==> src/rtl/scan_encoder16t4_if.sv <==
// Handshake/bus bundle for the sequential 16-to-4 scan encoder.
// The master drives En/Start/Y. The slave returns the registered scan results.
interface scan_encoder16t4_if #(
  parameter int N  = 16,
  parameter int IW = 4
);
  logic          En;
  logic          Start;
  logic [0:N-1]  Y;
  logic [IW-1:0] W;
  logic          Valid;
  logic          Busy;
  logic          Done;
  logic          z;
  logic [IW:0]   Count;

  // Valid and Done are single-cycle strobes and are never back-pressured.
  // Start is taken only when the slave is idle and En=1. A Start seen while
  // Busy=1 is dropped, not queued. W is meaningful only while Valid=1.
  // z and Count hold from Done until the next accepted Start.
  modport master (output En, Start, Y, input W, Valid, Busy, Done, z, Count);
  modport slave  (input En, Start, Y, output W, Valid, Busy, Done, z, Count);
endinterface

==> src/rtl/scan_encoder16t4.sv <==
// Sequential 16-to-4 encoder: captures a line vector on Start and emits the index of each set line.
// Define SCAN_FAST_EN to skip clear lines (scan length max(popcount,1)) instead of the fixed 16-cycle scan.
module scan_encoder16t4 #(
  parameter int N  = 16,
  parameter int IW = 4
) (
  input  logic               Clock,
  input  logic               Reset,
  scan_encoder16t4_if.slave  bus,
  output logic [0:0]         dbg_state_o
);

  typedef enum logic [0:0] {IDLE = 1'b0, SCAN = 1'b1} state_t;

  state_t        state_q, state_d;
  logic [IW-1:0] cnt_q, cnt_d;
  logic [0:N-1]  shadow_q, shadow_d;
  logic [IW-1:0] w_q, w_d;
  logic          valid_q, valid_d;
  logic          done_q, done_d;
  logic          busy_q, busy_d;
  logic          z_q, z_d;
  logic [IW:0]   count_q, count_d;
`ifdef SCAN_FAST_EN
  logic          found;
  logic [IW-1:0] low_idx;
  logic [0:N-1]  rest;
`endif

  always_comb begin
    state_d  = state_q;
    cnt_d    = cnt_q;
    shadow_d = shadow_q;
    w_d      = w_q;
    valid_d  = 1'b0;
    done_d   = 1'b0;
    z_d      = z_q;
    count_d  = count_q;
`ifdef SCAN_FAST_EN
    found    = 1'b0;
    low_idx  = '0;
    rest     = shadow_q;
`endif
    case (state_q)
      IDLE: begin
        if (bus.En && bus.Start) begin
          shadow_d = bus.Y;
          cnt_d    = '0;
          count_d  = '0;
          z_d      = 1'b0;
          state_d  = SCAN;
        end
      end
      SCAN: begin
        if (bus.En) begin
`ifdef SCAN_FAST_EN
          // Descending walk so the last hit is the lowest set index.
          for (int i = N - 1; i >= 0; i--) begin
            if (shadow_q[i]) begin
              found   = 1'b1;
              low_idx = IW'(i);
            end
          end
          if (found) begin
            rest[low_idx] = 1'b0;
            w_d           = low_idx;
            valid_d       = 1'b1;
            count_d       = count_q + (IW+1)'(1);
            z_d           = 1'b1;
          end
          shadow_d = rest;
          if (rest == '0) begin
            done_d  = 1'b1;
            state_d = IDLE;
          end
`else
          if (shadow_q[cnt_q]) begin
            w_d     = cnt_q;
            valid_d = 1'b1;
            count_d = count_q + (IW+1)'(1);
            z_d     = 1'b1;
          end
          cnt_d = cnt_q + IW'(1);
          if (cnt_q == IW'(N - 1)) begin
            done_d  = 1'b1;
            state_d = IDLE;
          end
`endif
        end
      end
      default: state_d = IDLE;
    endcase
    busy_d = (state_d == SCAN);
  end

  always_ff @(posedge Clock) begin
    if (Reset) begin
      state_q  <= IDLE;
      cnt_q    <= '0;
      shadow_q <= '0;
      w_q      <= '0;
      valid_q  <= 1'b0;
      done_q   <= 1'b0;
      busy_q   <= 1'b0;
      z_q      <= 1'b0;
      count_q  <= '0;
    end else begin
      state_q  <= state_d;
      cnt_q    <= cnt_d;
      shadow_q <= shadow_d;
      w_q      <= w_d;
      valid_q  <= valid_d;
      done_q   <= done_d;
      busy_q   <= busy_d;
      z_q      <= z_d;
      count_q  <= count_d;
    end
  end

  assign bus.W       = w_q;
  assign bus.Valid   = valid_q;
  assign bus.Busy    = busy_q;
  assign bus.Done    = done_q;
  assign bus.z       = z_q;
  assign bus.Count   = count_q;
  assign dbg_state_o = state_q;

endmodule

==> src/flat_wrapper.sv <==
// flat-port wrapper written by rule: the top's interface ports become plain ports
module scan_encoder16t4_flat 
#(
  parameter int N  = 16,
  parameter int IW = 4
)
  (Clock, Reset, dbg_state_o, bus_En, bus_Start, bus_Y, bus_W, bus_Valid, bus_Busy, bus_Done, bus_z, bus_Count);
  scan_encoder16t4_if #(.N(N), .IW(IW)) bus_i ();
  input  logic Clock;
  input  logic Reset;
  output logic [0:0] dbg_state_o;
  input wire logic [$bits(bus_i.En)-1:0] bus_En;
  input wire logic [$bits(bus_i.Start)-1:0] bus_Start;
  input wire logic [$bits(bus_i.Y)-1:0] bus_Y;
  output wire logic [$bits(bus_i.W)-1:0] bus_W;
  output wire logic [$bits(bus_i.Valid)-1:0] bus_Valid;
  output wire logic [$bits(bus_i.Busy)-1:0] bus_Busy;
  output wire logic [$bits(bus_i.Done)-1:0] bus_Done;
  output wire logic [$bits(bus_i.z)-1:0] bus_z;
  output wire logic [$bits(bus_i.Count)-1:0] bus_Count;
  assign bus_i.En = bus_En;
  assign bus_i.Start = bus_Start;
  assign bus_i.Y = bus_Y;
  assign bus_W = bus_i.W;
  assign bus_Valid = bus_i.Valid;
  assign bus_Busy = bus_i.Busy;
  assign bus_Done = bus_i.Done;
  assign bus_z = bus_i.z;
  assign bus_Count = bus_i.Count;
  scan_encoder16t4 #(.N(N), .IW(IW)) u_core (.Clock(Clock), .Reset(Reset), .bus(bus_i), .dbg_state_o(dbg_state_o));
endmodule
==> config.mk <==
export PLATFORM = asap7
export DESIGN_NAME = scan_encoder16t4_flat
export DESIGN_NICKNAME = d
export VERILOG_FILES = /design/src/rtl/scan_encoder16t4_if.sv /design/src/rtl/scan_encoder16t4.sv /design/src/flat_wrapper.sv
export SDC_FILE = /design/constraint.sdc
export NUM_CORES = 1
export LEC_CHECK = 0
export ABC_AREA = 0
export BUFFER_PORTS_ARGS = -buffer_cell BUFx2_ASAP7_75t_R
export CAP_MARGIN = 30
export CORE_UTILIZATION = 55
export CORNER = TC
export DETAILED_ROUTE_END_ITERATION = 8
export GPL_TIMING_DRIVEN = 0
export PLACE_DENSITY = 0.83
export RECOVER_POWER = 100
export SLEW_MARGIN = 20
export SYNTH_ARGS = -nofsm -noshare
export SYNTH_HDL_FRONTEND = slang
export SYNTH_SLANG_ARGS = --single-unit
==> constraint.sdc <==
# times in ps, capacitances in fF
create_clock -name Clock -period 340 [get_ports Clock]
set_input_delay 51 -clock Clock [delete_from_list [all_inputs] [get_ports Clock]]
set_output_delay 51 -clock Clock [all_outputs]
set_load 1 [all_outputs]
* Yosys cells after proc, flatten, opt, wreduce, memory -nomap -nowiden
Index checks and enable logic that the tools add are counted.
** Storage, ports and cells
- Bits in registers :: 33
- Bits of input ports :: 20
- Output and inout port bits :: 14
- Word-level logic and storage cells :: 44
** Cells by class
- Multiplexer cells :: 20
- Bitwise operators :: 3
- Reductions and logical operators :: 6
- Add/sub/neg operators :: 2
- Magnitude comparators :: 1
- Equality and inequality tests :: 4
** Operators with widths (count)
- $mux W5 :: 3
- $mux W1 :: 10
- $pmux W5 S2 :: 1
- $mux W4 :: 2
- $pmux W4 S2 :: 1
- $reduce_and A3 Y1 :: 2
- $add A5 B1 Y5 const B :: 1
- $ge A5 B5 Y1 const B :: 1
- $not A4 Y5 :: 1
- $add A4 B1 Y4 const B :: 1
- $bmux W1 S4 :: 1
- $eq A4 B4 Y1 const B :: 1
- $ne A2 B2 Y1 const B :: 2
- $pmux W1 S2 :: 2
- $reduce_and A2 Y1 :: 2
- $reduce_or A3 Y1 :: 1
- $ne A2 B1 Y1 const B :: 1
- $not A1 Y1 :: 2
- $logic_and A1 B1 Y1 :: 1

* Depth between registers and ports, before layout
Gate-level depths: netlist (run 1).
- Depth in word-level cells :: 7
- Depth in mapped cells :: 8
- Depth with buffers taken out :: 6

* Worst setup path after synthesis (run 1)
Ideal clock, no wire load.
- Path kind :: reg-to-reg
- From :: reg u_core.cnt_q[1]
- To :: reg u_core.w_q[0], in the netlist u_core.bus.W[0]
- Arrival time :: 273.8 ps
- Stages on the path, launching flop included :: 9
- Setup slack :: 46.1 ps
- Period minus slack after synthesis :: 293.9 ps
- Data required time :: 319.9 ps
- Buffers on the path :: 2
- Setup time :: 20.1 ps
- Cells stage by stage :: DFFHQNx1 BUFx6f AND2x4 AO21x1 AO222x2 OR4x1 BUFx6f NAND2x2 OA211x2
** Between the ends
- Word-level cells in the longest chain between the ends :: 5
** Ends and longest elaborated chain
- start, declared :: RTL line scan_encoder16t4.sv:16 : logic [IW-1:0] cnt_q, cnt_d;
- start signal, assigned :: RTL line scan_encoder16t4.sv:109 : cnt_q <= cnt_d;
- $not A4 Y5 (not written as such) :: RTL line scan_encoder16t4.sv:77 : if (shadow_q[cnt_q]) begin
- $bmux W1 S4 :: RTL line scan_encoder16t4.sv:77
- $mux W1 (not written as such) (2 in a row) :: RTL line scan_encoder16t4.sv:77
- $reduce_and A3 Y1 (no line)
- end signal, assigned :: RTL line scan_encoder16t4.sv:111 : w_q <= w_d;
- end, declared :: RTL line scan_encoder16t4.sv:18 : logic [IW-1:0] w_q, w_d;
Every way passes these cells. The select of a mux whose other input is x is not followed.
A chain may end at the register's enable or synchronous reset.

* Worst setup path after layout (run 1)
- From :: reg u_core.cnt_q[1]
- To :: reg u_core.w_q[2], in the netlist u_core.bus.W[2]
The elaborated chain is that of the path after synthesis.

==> impl_metrics.ini, run 1 <==
[clock_tree]
clkTransAtPathRegs_ps = 30
cts_max_path_buffers = 2
ctsResizeCount = 0
cts_hold_buf = 0
cts_tree = built
insertion_delay_ps = 51
cts_root_buffer = BUFx2
htree_levels = 2
clkSinkCount = 33
cts_setup_buffers = 0
cts-buffers-inserted = 5

[grt]
grt_max_degree = 11
grt_pass1_vias = 1611
grt_first_pass_wirelength_um = 677
grt_overflow = 0
grtUsageTotal_pct = 7.001

[routing]
route.m4.wl_um = 23
drtIter0Drc = 25
ant_nets = 0
routed_via_density = 6.190
num_vias = 1696
wl_m2_um = 173
drt-pass1-iter-count = 2
avgRoutedWirePerCell_um = 1.467
route.m3.wl_um = 190
drc = 0
drt_wl_total_um = 402

[die]
die-area_um2 = 73.39
die_h_um = 8.567
rows = 24
io_pins = 34
initial_utilization_pct = 56.03
die_width_um = 8.567
core-area_um2 = 42.34

[synth]
synth-seq-cells = 33
synth_top_area_cell = DFFHQNx1
syn_area_per_cell_um2 = 0.1275
syn_inst = 186
netlist_area_um2 = 23.72
yosysWarnings = 1
synth_top_cell_area_share_pct = 40.57
synthTopCellsByArea = DFFHQNx1 41%, OA211x2 10%, NAND2x1 7.7%
synth.distinct_cells = 28
yosysSeqAreaShare_pct = 40.57
synth_fp_nets = 206

[timing]
fin_tns_setup_ps = 0
worst_pin_slew_ps = 56.46
rsz0062_at_grt = no
slew_headroom_pct = 82.36
drv_slew = 0
fmax_mhz = 3219
fin_skew_ps = 4.511
setup_viol = 0
fin_ws_ps = 29.30
fin_crit_sh_pct = 91.38
period_needed_ps = 310.7
finalHoldViolCount = 0

[power_and_ir_drop]
power_uw = 234.0
peakVddDrop_uv = 2623
powerDensity_nw_per_um2 = 8289
p_leak_nw = 26.96

[placement]
dp_hpwl_um = 304
place_ws_ps = 31.17
dp.cells = 266
gp_congestion = 0.4938
placed_cell_area_um2 = 27.45
port_buffers = 32

[worst_hold_path]
min_to = u_core.cnt_q[0]
hold_class = in -> reg
hp-start = Reset
hold_path_depth = 2

[cells_and_area]
fin_cells = 274
fillers = 232
area_growth_pct = 18.99
drive_above_1_share_pct = 46.90
fin_nets = 245
fin_area_um2 = 28.23
n_antenna_cell = 0

[critical_path]
crit_buf_inv = 2
worst_ep_arrival_time_ps = 349
endpoint_kind = flip-flop
worst_setup_path_start_kind = flip-flop
timing_worst_setup_path_type = reg -> reg
reg2regPathDepth = 8
cp_slowest_cell = DFFHQNx1
r2r-end = u_core.bus.W[2]
ff2ff_setup_slack_ps = 29
crit_family = compound AO/OA/AOI/OAI gates
crit_chain = BUFx6f, AND2x2, AO21x1, AO222x2, OR4x1, BUFx6f, NAND2x2, OA211x2
max_stage_delay_ps = 61
worstPathRequired_ps = 379
r2r_start = u_core.cnt_q[1]
cp_common_cell = BUFx6f
path_max_fanout = 10

[outcome]
outcome = complete, no violations

[job]
max_cap_viol_count = 0
state kept, by name (all words and copies together), names as in the netlist:
register and flops:
u_core.dbg_state_o 1, u_core.bus.z 1, u_core.bus.W 4, u_core.bus.Count 5, u_core.bus.Done 1, u_core.cnt_q 4
u_core.bus.Valid 1, u_core.shadow_q 16
worst reg2reg max path: cells and delay by family (launching register included):
family	cells	stage delay, ps
AOI/OAI and AO/OA	3	93
buffers and inverters	2	55
DFF	1	61
and+or+nand+nor	3	91
through the flow:
stage	hold slack [ps]	util, %
2_1_floorplan	64.77	-
3_3_place_gp	66.87	64.84
3_5_place_dp	68.25	64.84
4_1_cts	23.47	66.74
5_1_grt	23.03	66.67
6_report	24.51	66.67
worst max-delay path by stage:
stage | start | to | slack, ps | cells after the start
2_1_floorplan | u_core.cnt_q[1] | u_core.bus.W[0] | 46 | 8
3_5_place_dp | u_core.cnt_q[1] | u_core.bus.W[0] | 31 | 8
3_3_place_gp | u_core.cnt_q[1] | u_core.bus.W[3] | 32 | 8
6_report | u_core.cnt_q[1] | u_core.bus.W[2] | 29 | 8
5_1_grt | u_core.cnt_q[1] | u_core.bus.W[1] | 21 | 8
4_1_cts | u_core.cnt_q[1] | u_core.bus.W[1] | 31 | 8
cell families after synthesis:
family | synth area share, %
AND/OR/NAND/NOR | 25.02
AO/OA/AOI/OAI | 24.03
buffers and inverters | 10.39
flip-flops | 40.57
layer usage:
layer,share of wire (%),GRT usage [%]
M5,3.7,2.299
M7,0,0
M6,0,0
M3,47,13.71
M4,5.7,2.688
M2,43,15.31
cells in the final DEF, fill, tap and decap left out:
cell and instances:
BUFx4f 3, AND4x1 1, AND3x1 4, BUFx6f 4, AND5x1 1, AOI22x1 3
OA21x2 5, OAI22x1 1, AO22x1 1, INVx1 22, AO222x2 2, BUFx10 1
NAND2x1 21, AO21x1 14, BUFx2 47, AOI211x1 1, NOR2x1 5, AO221x1 1
INVx2 1, OAI21x1 1, AND2x4 1, AND2x2 17, OA211x2 21, OR4x1 4
NAND2x2 1, AND4x2 1, OR2x2 2, OR3x1 7, DFFHQNx1 33
layout make-up:
class                      count  area (um2)  share of cell area (%)
timing repair buffer          32       2.333                   8.264
buffer                        15       1.429                   5.062
clock buffer                   8      0.8019                   2.841
multi-input combinational    115       11.62                   41.17
tap                           48       1.400                   4.959
sequential                    33       9.623                   34.09
inverter                      23       1.021                   3.616
synth_stat cells:
library cell  number
AND3x1             4
AOI211x1           1
NAND2x2            1
OR2x2              2
AND2x4             1
OAI21x1            1
BUFx4f             1
NOR2x1             5
AND4x1             1
INVx2              2
DFFHQNx1          33
INVx1             21
AND5x1             1
NAND2x1           21
AND2x2            17
AO21x1            14
OA211x2           21
OR4x1              4
AO22x2             1
OAI22x1            1
BUFx2             10
BUFx6f             4
AOI22x1            3
AO221x1            1
OR3x1              7
AND4x2             1
AO222x2            2
OA21x2             5
where the power goes:
part | total (mW) | leakage [nW] | internal, mW | switching [mW]
registers | 0.124 | 7.33 | 0.121 | 0.00324
logic | 0.0338 | 18.7 | 0.0193 | 0.0145
clock network | 0.0763 | 0.921 | 0.0379 | 0.0385
total | 0.234 | 27.0 | 0.178 | 0.0562
No activity file was read; power rests on OpenSTA's default activity.
==> run 2, diff against run 1 <==
--- a/config.mk
+++ b/config.mk
@@ -8,11 +8,13 @@
 export ABC_AREA = 0
 export BUFFER_PORTS_ARGS = -buffer_cell BUFx2_ASAP7_75t_R
 export CAP_MARGIN = 30
-export CORE_UTILIZATION = 55
+export CELL_PAD_IN_SITES_DETAIL_PLACEMENT = 0
+export CELL_PAD_IN_SITES_GLOBAL_PLACEMENT = 2
+export CORE_UTILIZATION = 35
 export CORNER = TC
 export DETAILED_ROUTE_END_ITERATION = 8
 export GPL_TIMING_DRIVEN = 0
-export PLACE_DENSITY = 0.83
+export PLACE_DENSITY = 0.82
 export RECOVER_POWER = 100
 export SLEW_MARGIN = 20
 export SYNTH_ARGS = -nofsm -noshare
==> run 2 against run 1 <==
  * Sequential power about the same
  * Via count grew 0.35%
  * Clock power down 22%
  * Worst setup slack worse by 1.3 ps
  * Critical endpoint is now u_core.bus.W[0]
  * Highest routed layer unchanged
==> impl_metrics.ini, run 2 (synthesized netlist as in run 1, its figures left out) <==
[timing]
hold_ws_ps = 25.19
finalHoldViolCount = 0
fin_skew_ps = 4.531
fin_crit_sh_pct = 91.76
fmax_mhz = 3205
rsz0062_at_grt = no
fin_tns_setup_ps = 0
slew_headroom_pct = 82.15
period_needed_ps = 312.0
setup_viol = 0
drv_slew = 0
worst_pin_slew_ps = 57.13

[clock_tree]
ctsResizeCount = 0
clkTransAtPathRegs_ps = 28
htree_levels = 2
cts_hold_buf = 0
cts_setup_buffers = 0
cts_tree = built
cts_max_path_buffers = 2
clkSinkCount = 33
cts-buffers-inserted = 5
cts_root_buffer = BUFx2
insertion_delay_ps = 51

[routing]
drtIter0Drc = 34
avgRoutedWirePerCell_um = 1.589
drc = 0
routed_via_density = 5.972
ant_nets = 0
num_vias = 1702
drt-pass1-iter-count = 2
drt_wl_total_um = 453

[grt]
grt-busiest-layer = M2
grt_pass1_vias = 1695
grtUsageTotal_pct = 5.823
grt_first_pass_wirelength_um = 751
grt_overflow = 0
m4_usage_pct = 2.244
globalRoutem2Util_pct = 12.94
grt_max_degree = 11
grt_use_m3_pct = 10.81

[critical_path]
endpoint_kind = flip-flop
crit_start = u_core.cnt_q[1]
r2r_start = u_core.cnt_q[1]
ff2ff_setup_slack_ps = 28
reg2regPathDepth = 8
cp-endpoint = u_core.bus.W[0]
timing_worst_setup_path_type = reg -> reg
worst_ep_arrival_time_ps = 352
worstPathRequired_ps = 380
r2r-end = u_core.bus.W[0]
worst_setup_path_start_kind = flip-flop
path_max_fanout = 10

[power_and_ir_drop]
powerDensity_nw_per_um2 = 7680
p_int_uw = 163.0
peakVddDrop_uv = 1270
p_leak_nw = 26.53
seqPwrFrac_pct = 57.0
power_frac_comb_pct = 15.6
pwr-share-clk_pct = 27.4
netSwitchingPower_uw = 54.24
switching_share_pct = 24.97

[cells_and_area]
largest_reg_flops = 16
area_growth_pct = 19.24
n_antenna_cell = 0
layout_commonest_cell = BUFx2
drive_above_1_share_pct = 47.11
top_register = u_core.shadow_q
fin_nets = 245
final_cell_mix = 48 x BUFx2, 33 x DFFHQNx1, 22 x INVx1, 21 x NAND2x1, 21 x OA211x2

[outcome]
outcome = complete, no violations

[placement]
gp_congestion = 0.5040
port_buffers = 32
dp_hpwl_um = 331.7

[worst_hold_path]
hold_class = in -> reg
hold_path_depth = 2

[die]
initial_utilization_pct = 35.92
die-area_um2 = 104.7
rows = 30
die_width_um = 10.23
die_h_um = 10.23
io_pins = 34
core-area_um2 = 66.05

[job]
max_cap_viol_count = 0
-- run 2: layout make-up --
cell class / count / area, um2
sequential: 33 / 9.623
fill: 358 / 37.76
timing repair buffer: 32 / 2.333
multi-input combinational: 115 / 11.58
inverter: 23 / 1.021
buffer: 15 / 1.429
clock buffer: 7 / 0.5540
tap: 60 / 1.750
-- run 2: routing by layer --
metal	vias to the layer above	wire [um]	share of wire, %
M1	707	-	-
M2	907	194	43
M6	0	0	0
M3	63	203	45
M7	-	0	0
M4	25	31	6.8
M5	0	24	5.3
-- run 2: how the worst min path moves through the flow --
stage,startpoint,end
after CTS,Reset,u_core.cnt_q[0]
final,Reset,u_core.cnt_q[0]
after global routing,bus_Y[11],u_core.shadow_q[4]
after global placement,u_core.cnt_q[3],u_core.bus.Done
after detailed placement,u_core.cnt_q[3],u_core.bus.Done
after floorplan,u_core.cnt_q[3],u_core.bus.Done
-- run 2: through the flow --
| stage | cell area [um2] | worst slack, ps | cells | power, mW | util (%) |
|---|---|---|---|---|---|
| global placement | 27.80 | 29.23 | 278 | 0.1632 | 42.10 |
| finish | 28.29 | 28.03 | 285 | 0.2172 | 42.83 |
| detailed placement | 27.80 | 30.81 | 278 | 0.1632 | 42.10 |
| global route | 28.29 | 22.97 | 285 | 0.2244 | 42.83 |
| CTS | 28.36 | 30.78 | 285 | 0.2194 | 42.94 |
| floorplan | 23.72 | 46.07 | 186 | 0.1551 | - |
-- run 2: worst max-delay path: stages, from the launching register on --
cell and delay [ps]:
DFFHQNx1 61, BUFx6f 27, AND2x2 22, AO21x1 21, AO222x2 42, OR4x1 44, BUFx6f 27, NAND2x2 22
OA211x2 31
-- run 2: power by group through the flow --
stage                     clock (mW)  combinational (mW)  sequential [mW]
after global placement             0              0.0343            0.129
after global routing          0.0644              0.0360            0.124
after detailed placement           0              0.0343            0.129
after floorplan                    0              0.0266            0.129
after CTS                     0.0610              0.0344            0.124
final                         0.0595              0.0339            0.124
==> run 3, diff against run 2 <==
--- a/config.mk
+++ b/config.mk
@@ -9,13 +9,13 @@
 export BUFFER_PORTS_ARGS = -buffer_cell BUFx2_ASAP7_75t_R
 export CAP_MARGIN = 30
 export CELL_PAD_IN_SITES_DETAIL_PLACEMENT = 0
-export CELL_PAD_IN_SITES_GLOBAL_PLACEMENT = 2
-export CORE_UTILIZATION = 35
+export CELL_PAD_IN_SITES_GLOBAL_PLACEMENT = 1
+export CORE_UTILIZATION = 43
 export CORNER = TC
 export DETAILED_ROUTE_END_ITERATION = 8
 export GPL_TIMING_DRIVEN = 0
-export PLACE_DENSITY = 0.82
-export RECOVER_POWER = 100
+export PLACE_DENSITY = 0.83
+export RECOVER_POWER = 50
 export SLEW_MARGIN = 20
 export SYNTH_ARGS = -nofsm -noshare
 export SYNTH_HDL_FRONTEND = slang
==> constraint.sdc (replaced) <==
# times in ps, capacitances in fF
create_clock -name Clock -period 320 [get_ports Clock]
set_input_delay 48 -clock Clock [delete_from_list [all_inputs] [get_ports Clock]]
set_output_delay 48 -clock Clock [all_outputs]
set_load 1 [all_outputs]
==> run 3 against run 2 <==
  * Power rose by 14%
  * Clock power rose by 36%
  * Utilization rose by 9.9 points
  * Die area fell by 15%
  * Fmax rose by 0.89%
  * Worst setup slack got worse by 17 ps
  * Sequential power rose by 6%
  * Sequential cell count did not move
  * Final cell count fell by 1.8%
  * Wire length fell by 7.9%
  * Sequential share of layout area fell by 0.16 points
  * First-iteration DRC count rose by 8.8%
  * Critical path type unchanged
==> impl_metrics.ini, run 3 (synthesized netlist as in run 1, its figures left out) <==
[cells_and_area]
fin_cells = 280
fin_area_um2 = 28.42
area_growth_pct = 19.79
largest_reg_flops = 16
layout_commonest_cell = BUFx2
final_cell_mix = 47 x BUFx2, 33 x DFFHQNx1, 22 x INVx1, 21 x NAND2x1, 21 x OA211x2
fin_nets = 245
n_antenna_cell = 0
utilization_pct = 52.69
drive_above_1_share_pct = 47.35
fillers = 325
top_register = u_core.shadow_q

[placement]
port_buffers = 32
placed_cell_area_um2 = 27.63
dp.cells = 272
gp_congestion = 0.5058
dp_hpwl_um = 313.8
place_ws_ps = 10.78

[grt]
grt_pass1_vias = 1636
grtUsageTotal_pct = 6.231
grt_first_pass_wirelength_um = 697
grt_max_degree = 11
grt_overflow = 0

[power_and_ir_drop]
p_leak_nw = 27.04
peakVddDrop_uv = 2224
powerDensity_nw_per_um2 = 8739
power_uw = 248.3

[critical_path]
endpoint_kind = flip-flop
crit_chain = BUFx6f, AND2x4, AO21x1, AO222x2, OR4x1, BUFx6f, NAND2x2, OA211x2
path_max_fanout = 10
timing_worst_setup_path_type = reg -> reg
crit_family = compound AO/OA/AOI/OAI gates
cp_slowest_cell = DFFHQNx1
worst_ep_arrival_time_ps = 349
worstPathRequired_ps = 360
cp_common_cell = BUFx6f
worst_setup_path_start_kind = flip-flop
crit_buf_inv = 2
max_stage_delay_ps = 61

[timing]
setup_viol = 0
worst_pin_slew_ps = 57.77
finalHoldViolCount = 0
drv_slew = 0
fin_tns_setup_ps = 0
fmax_mhz = 3234
fin_crit_sh_pct = 96.63
hold_ws_ps = 20.76
rsz0062_at_grt = no
period_needed_ps = 309.2
fin_ws_ps = 10.78
slew_headroom_pct = 81.95
fin_skew_ps = 4.404

[outcome]
outcome = complete, no violations

[routing]
avgRoutedWirePerCell_um = 1.489
wl_m2_um = 177
num_vias = 1744
drt-pass1-iter-count = 2
route.m4.wl_um = 34
drc = 0
drtIter0Drc = 37
drt_wl_total_um = 417
routed_via_density = 6.229
route.m3.wl_um = 184
ant_nets = 0

[clock_tree]
cts_root_buffer = BUFx2
insertion_delay_ps = 51
cts-buffers-inserted = 5
cts_setup_buffers = 0
ctsResizeCount = 0
cts_tree = built
clkTransAtPathRegs_ps = 30
htree_levels = 2
cts_hold_buf = 0
clkSinkCount = 33
cts_max_path_buffers = 2

[die]
die_width_um = 9.427
initial_utilization_pct = 43.99
core-area_um2 = 53.93
die-area_um2 = 88.87
io_pins = 34
die_h_um = 9.427
rows = 27

[worst_hold_path]
hold_class = in -> reg

[job]
max_cap_viol_count = 0
run 3: worst paths after layout:
path / startpoint / to / slack (ps) / depth (start not counted)
min reg2reg: u_core.cnt_q[3] / u_core.bus.Done / 65 / 2
min: Reset / u_core.cnt_q[0] / 21 / 2
max reg2reg: u_core.cnt_q[1] / u_core.bus.W[3] / 11 / 8
max: u_core.cnt_q[1] / u_core.bus.W[3] / 11 / 8
run 3: per-layer routing:
layer  share of wire (%)  track usage (%)
M7                     0                0
M6                     0                0
M5                   4.8            2.580
M4                   8.2            2.841
M3                    44            11.45
M2                    42            13.66
run 3: where the power goes:
part	internal [mW]	switching, mW	total, mW
Clock	0.0402	0.0405	0.0807
Combinational	0.0206	0.0156	0.0362
Sequential	0.128	0.00337	0.131
run 3: worst reg2reg max path, delay by kind of cell (launching register included):
| family | cells | stage delay [ps] |
|---|---|---|
| AO/OA/AOI/OAI | 3 | 95 |
| buffers and inverters | 2 | 55 |
| flip-flops | 1 | 61 |
| AND/OR/NAND/NOR | 3 | 88 |
run 3: area by class of cell:
type                            count  area [um2]  area share (%)
Tap cell                           54       1.575           5.541
Sequential cell                    33       9.623           33.86
Clock buffer                        8      0.8019           2.822
Timing Repair Buffer               32       2.333           8.209
Multi-Input combinational cell    115       11.63           40.94
Inverter                           23       1.021           3.592
Buffer                             15       1.429           5.028
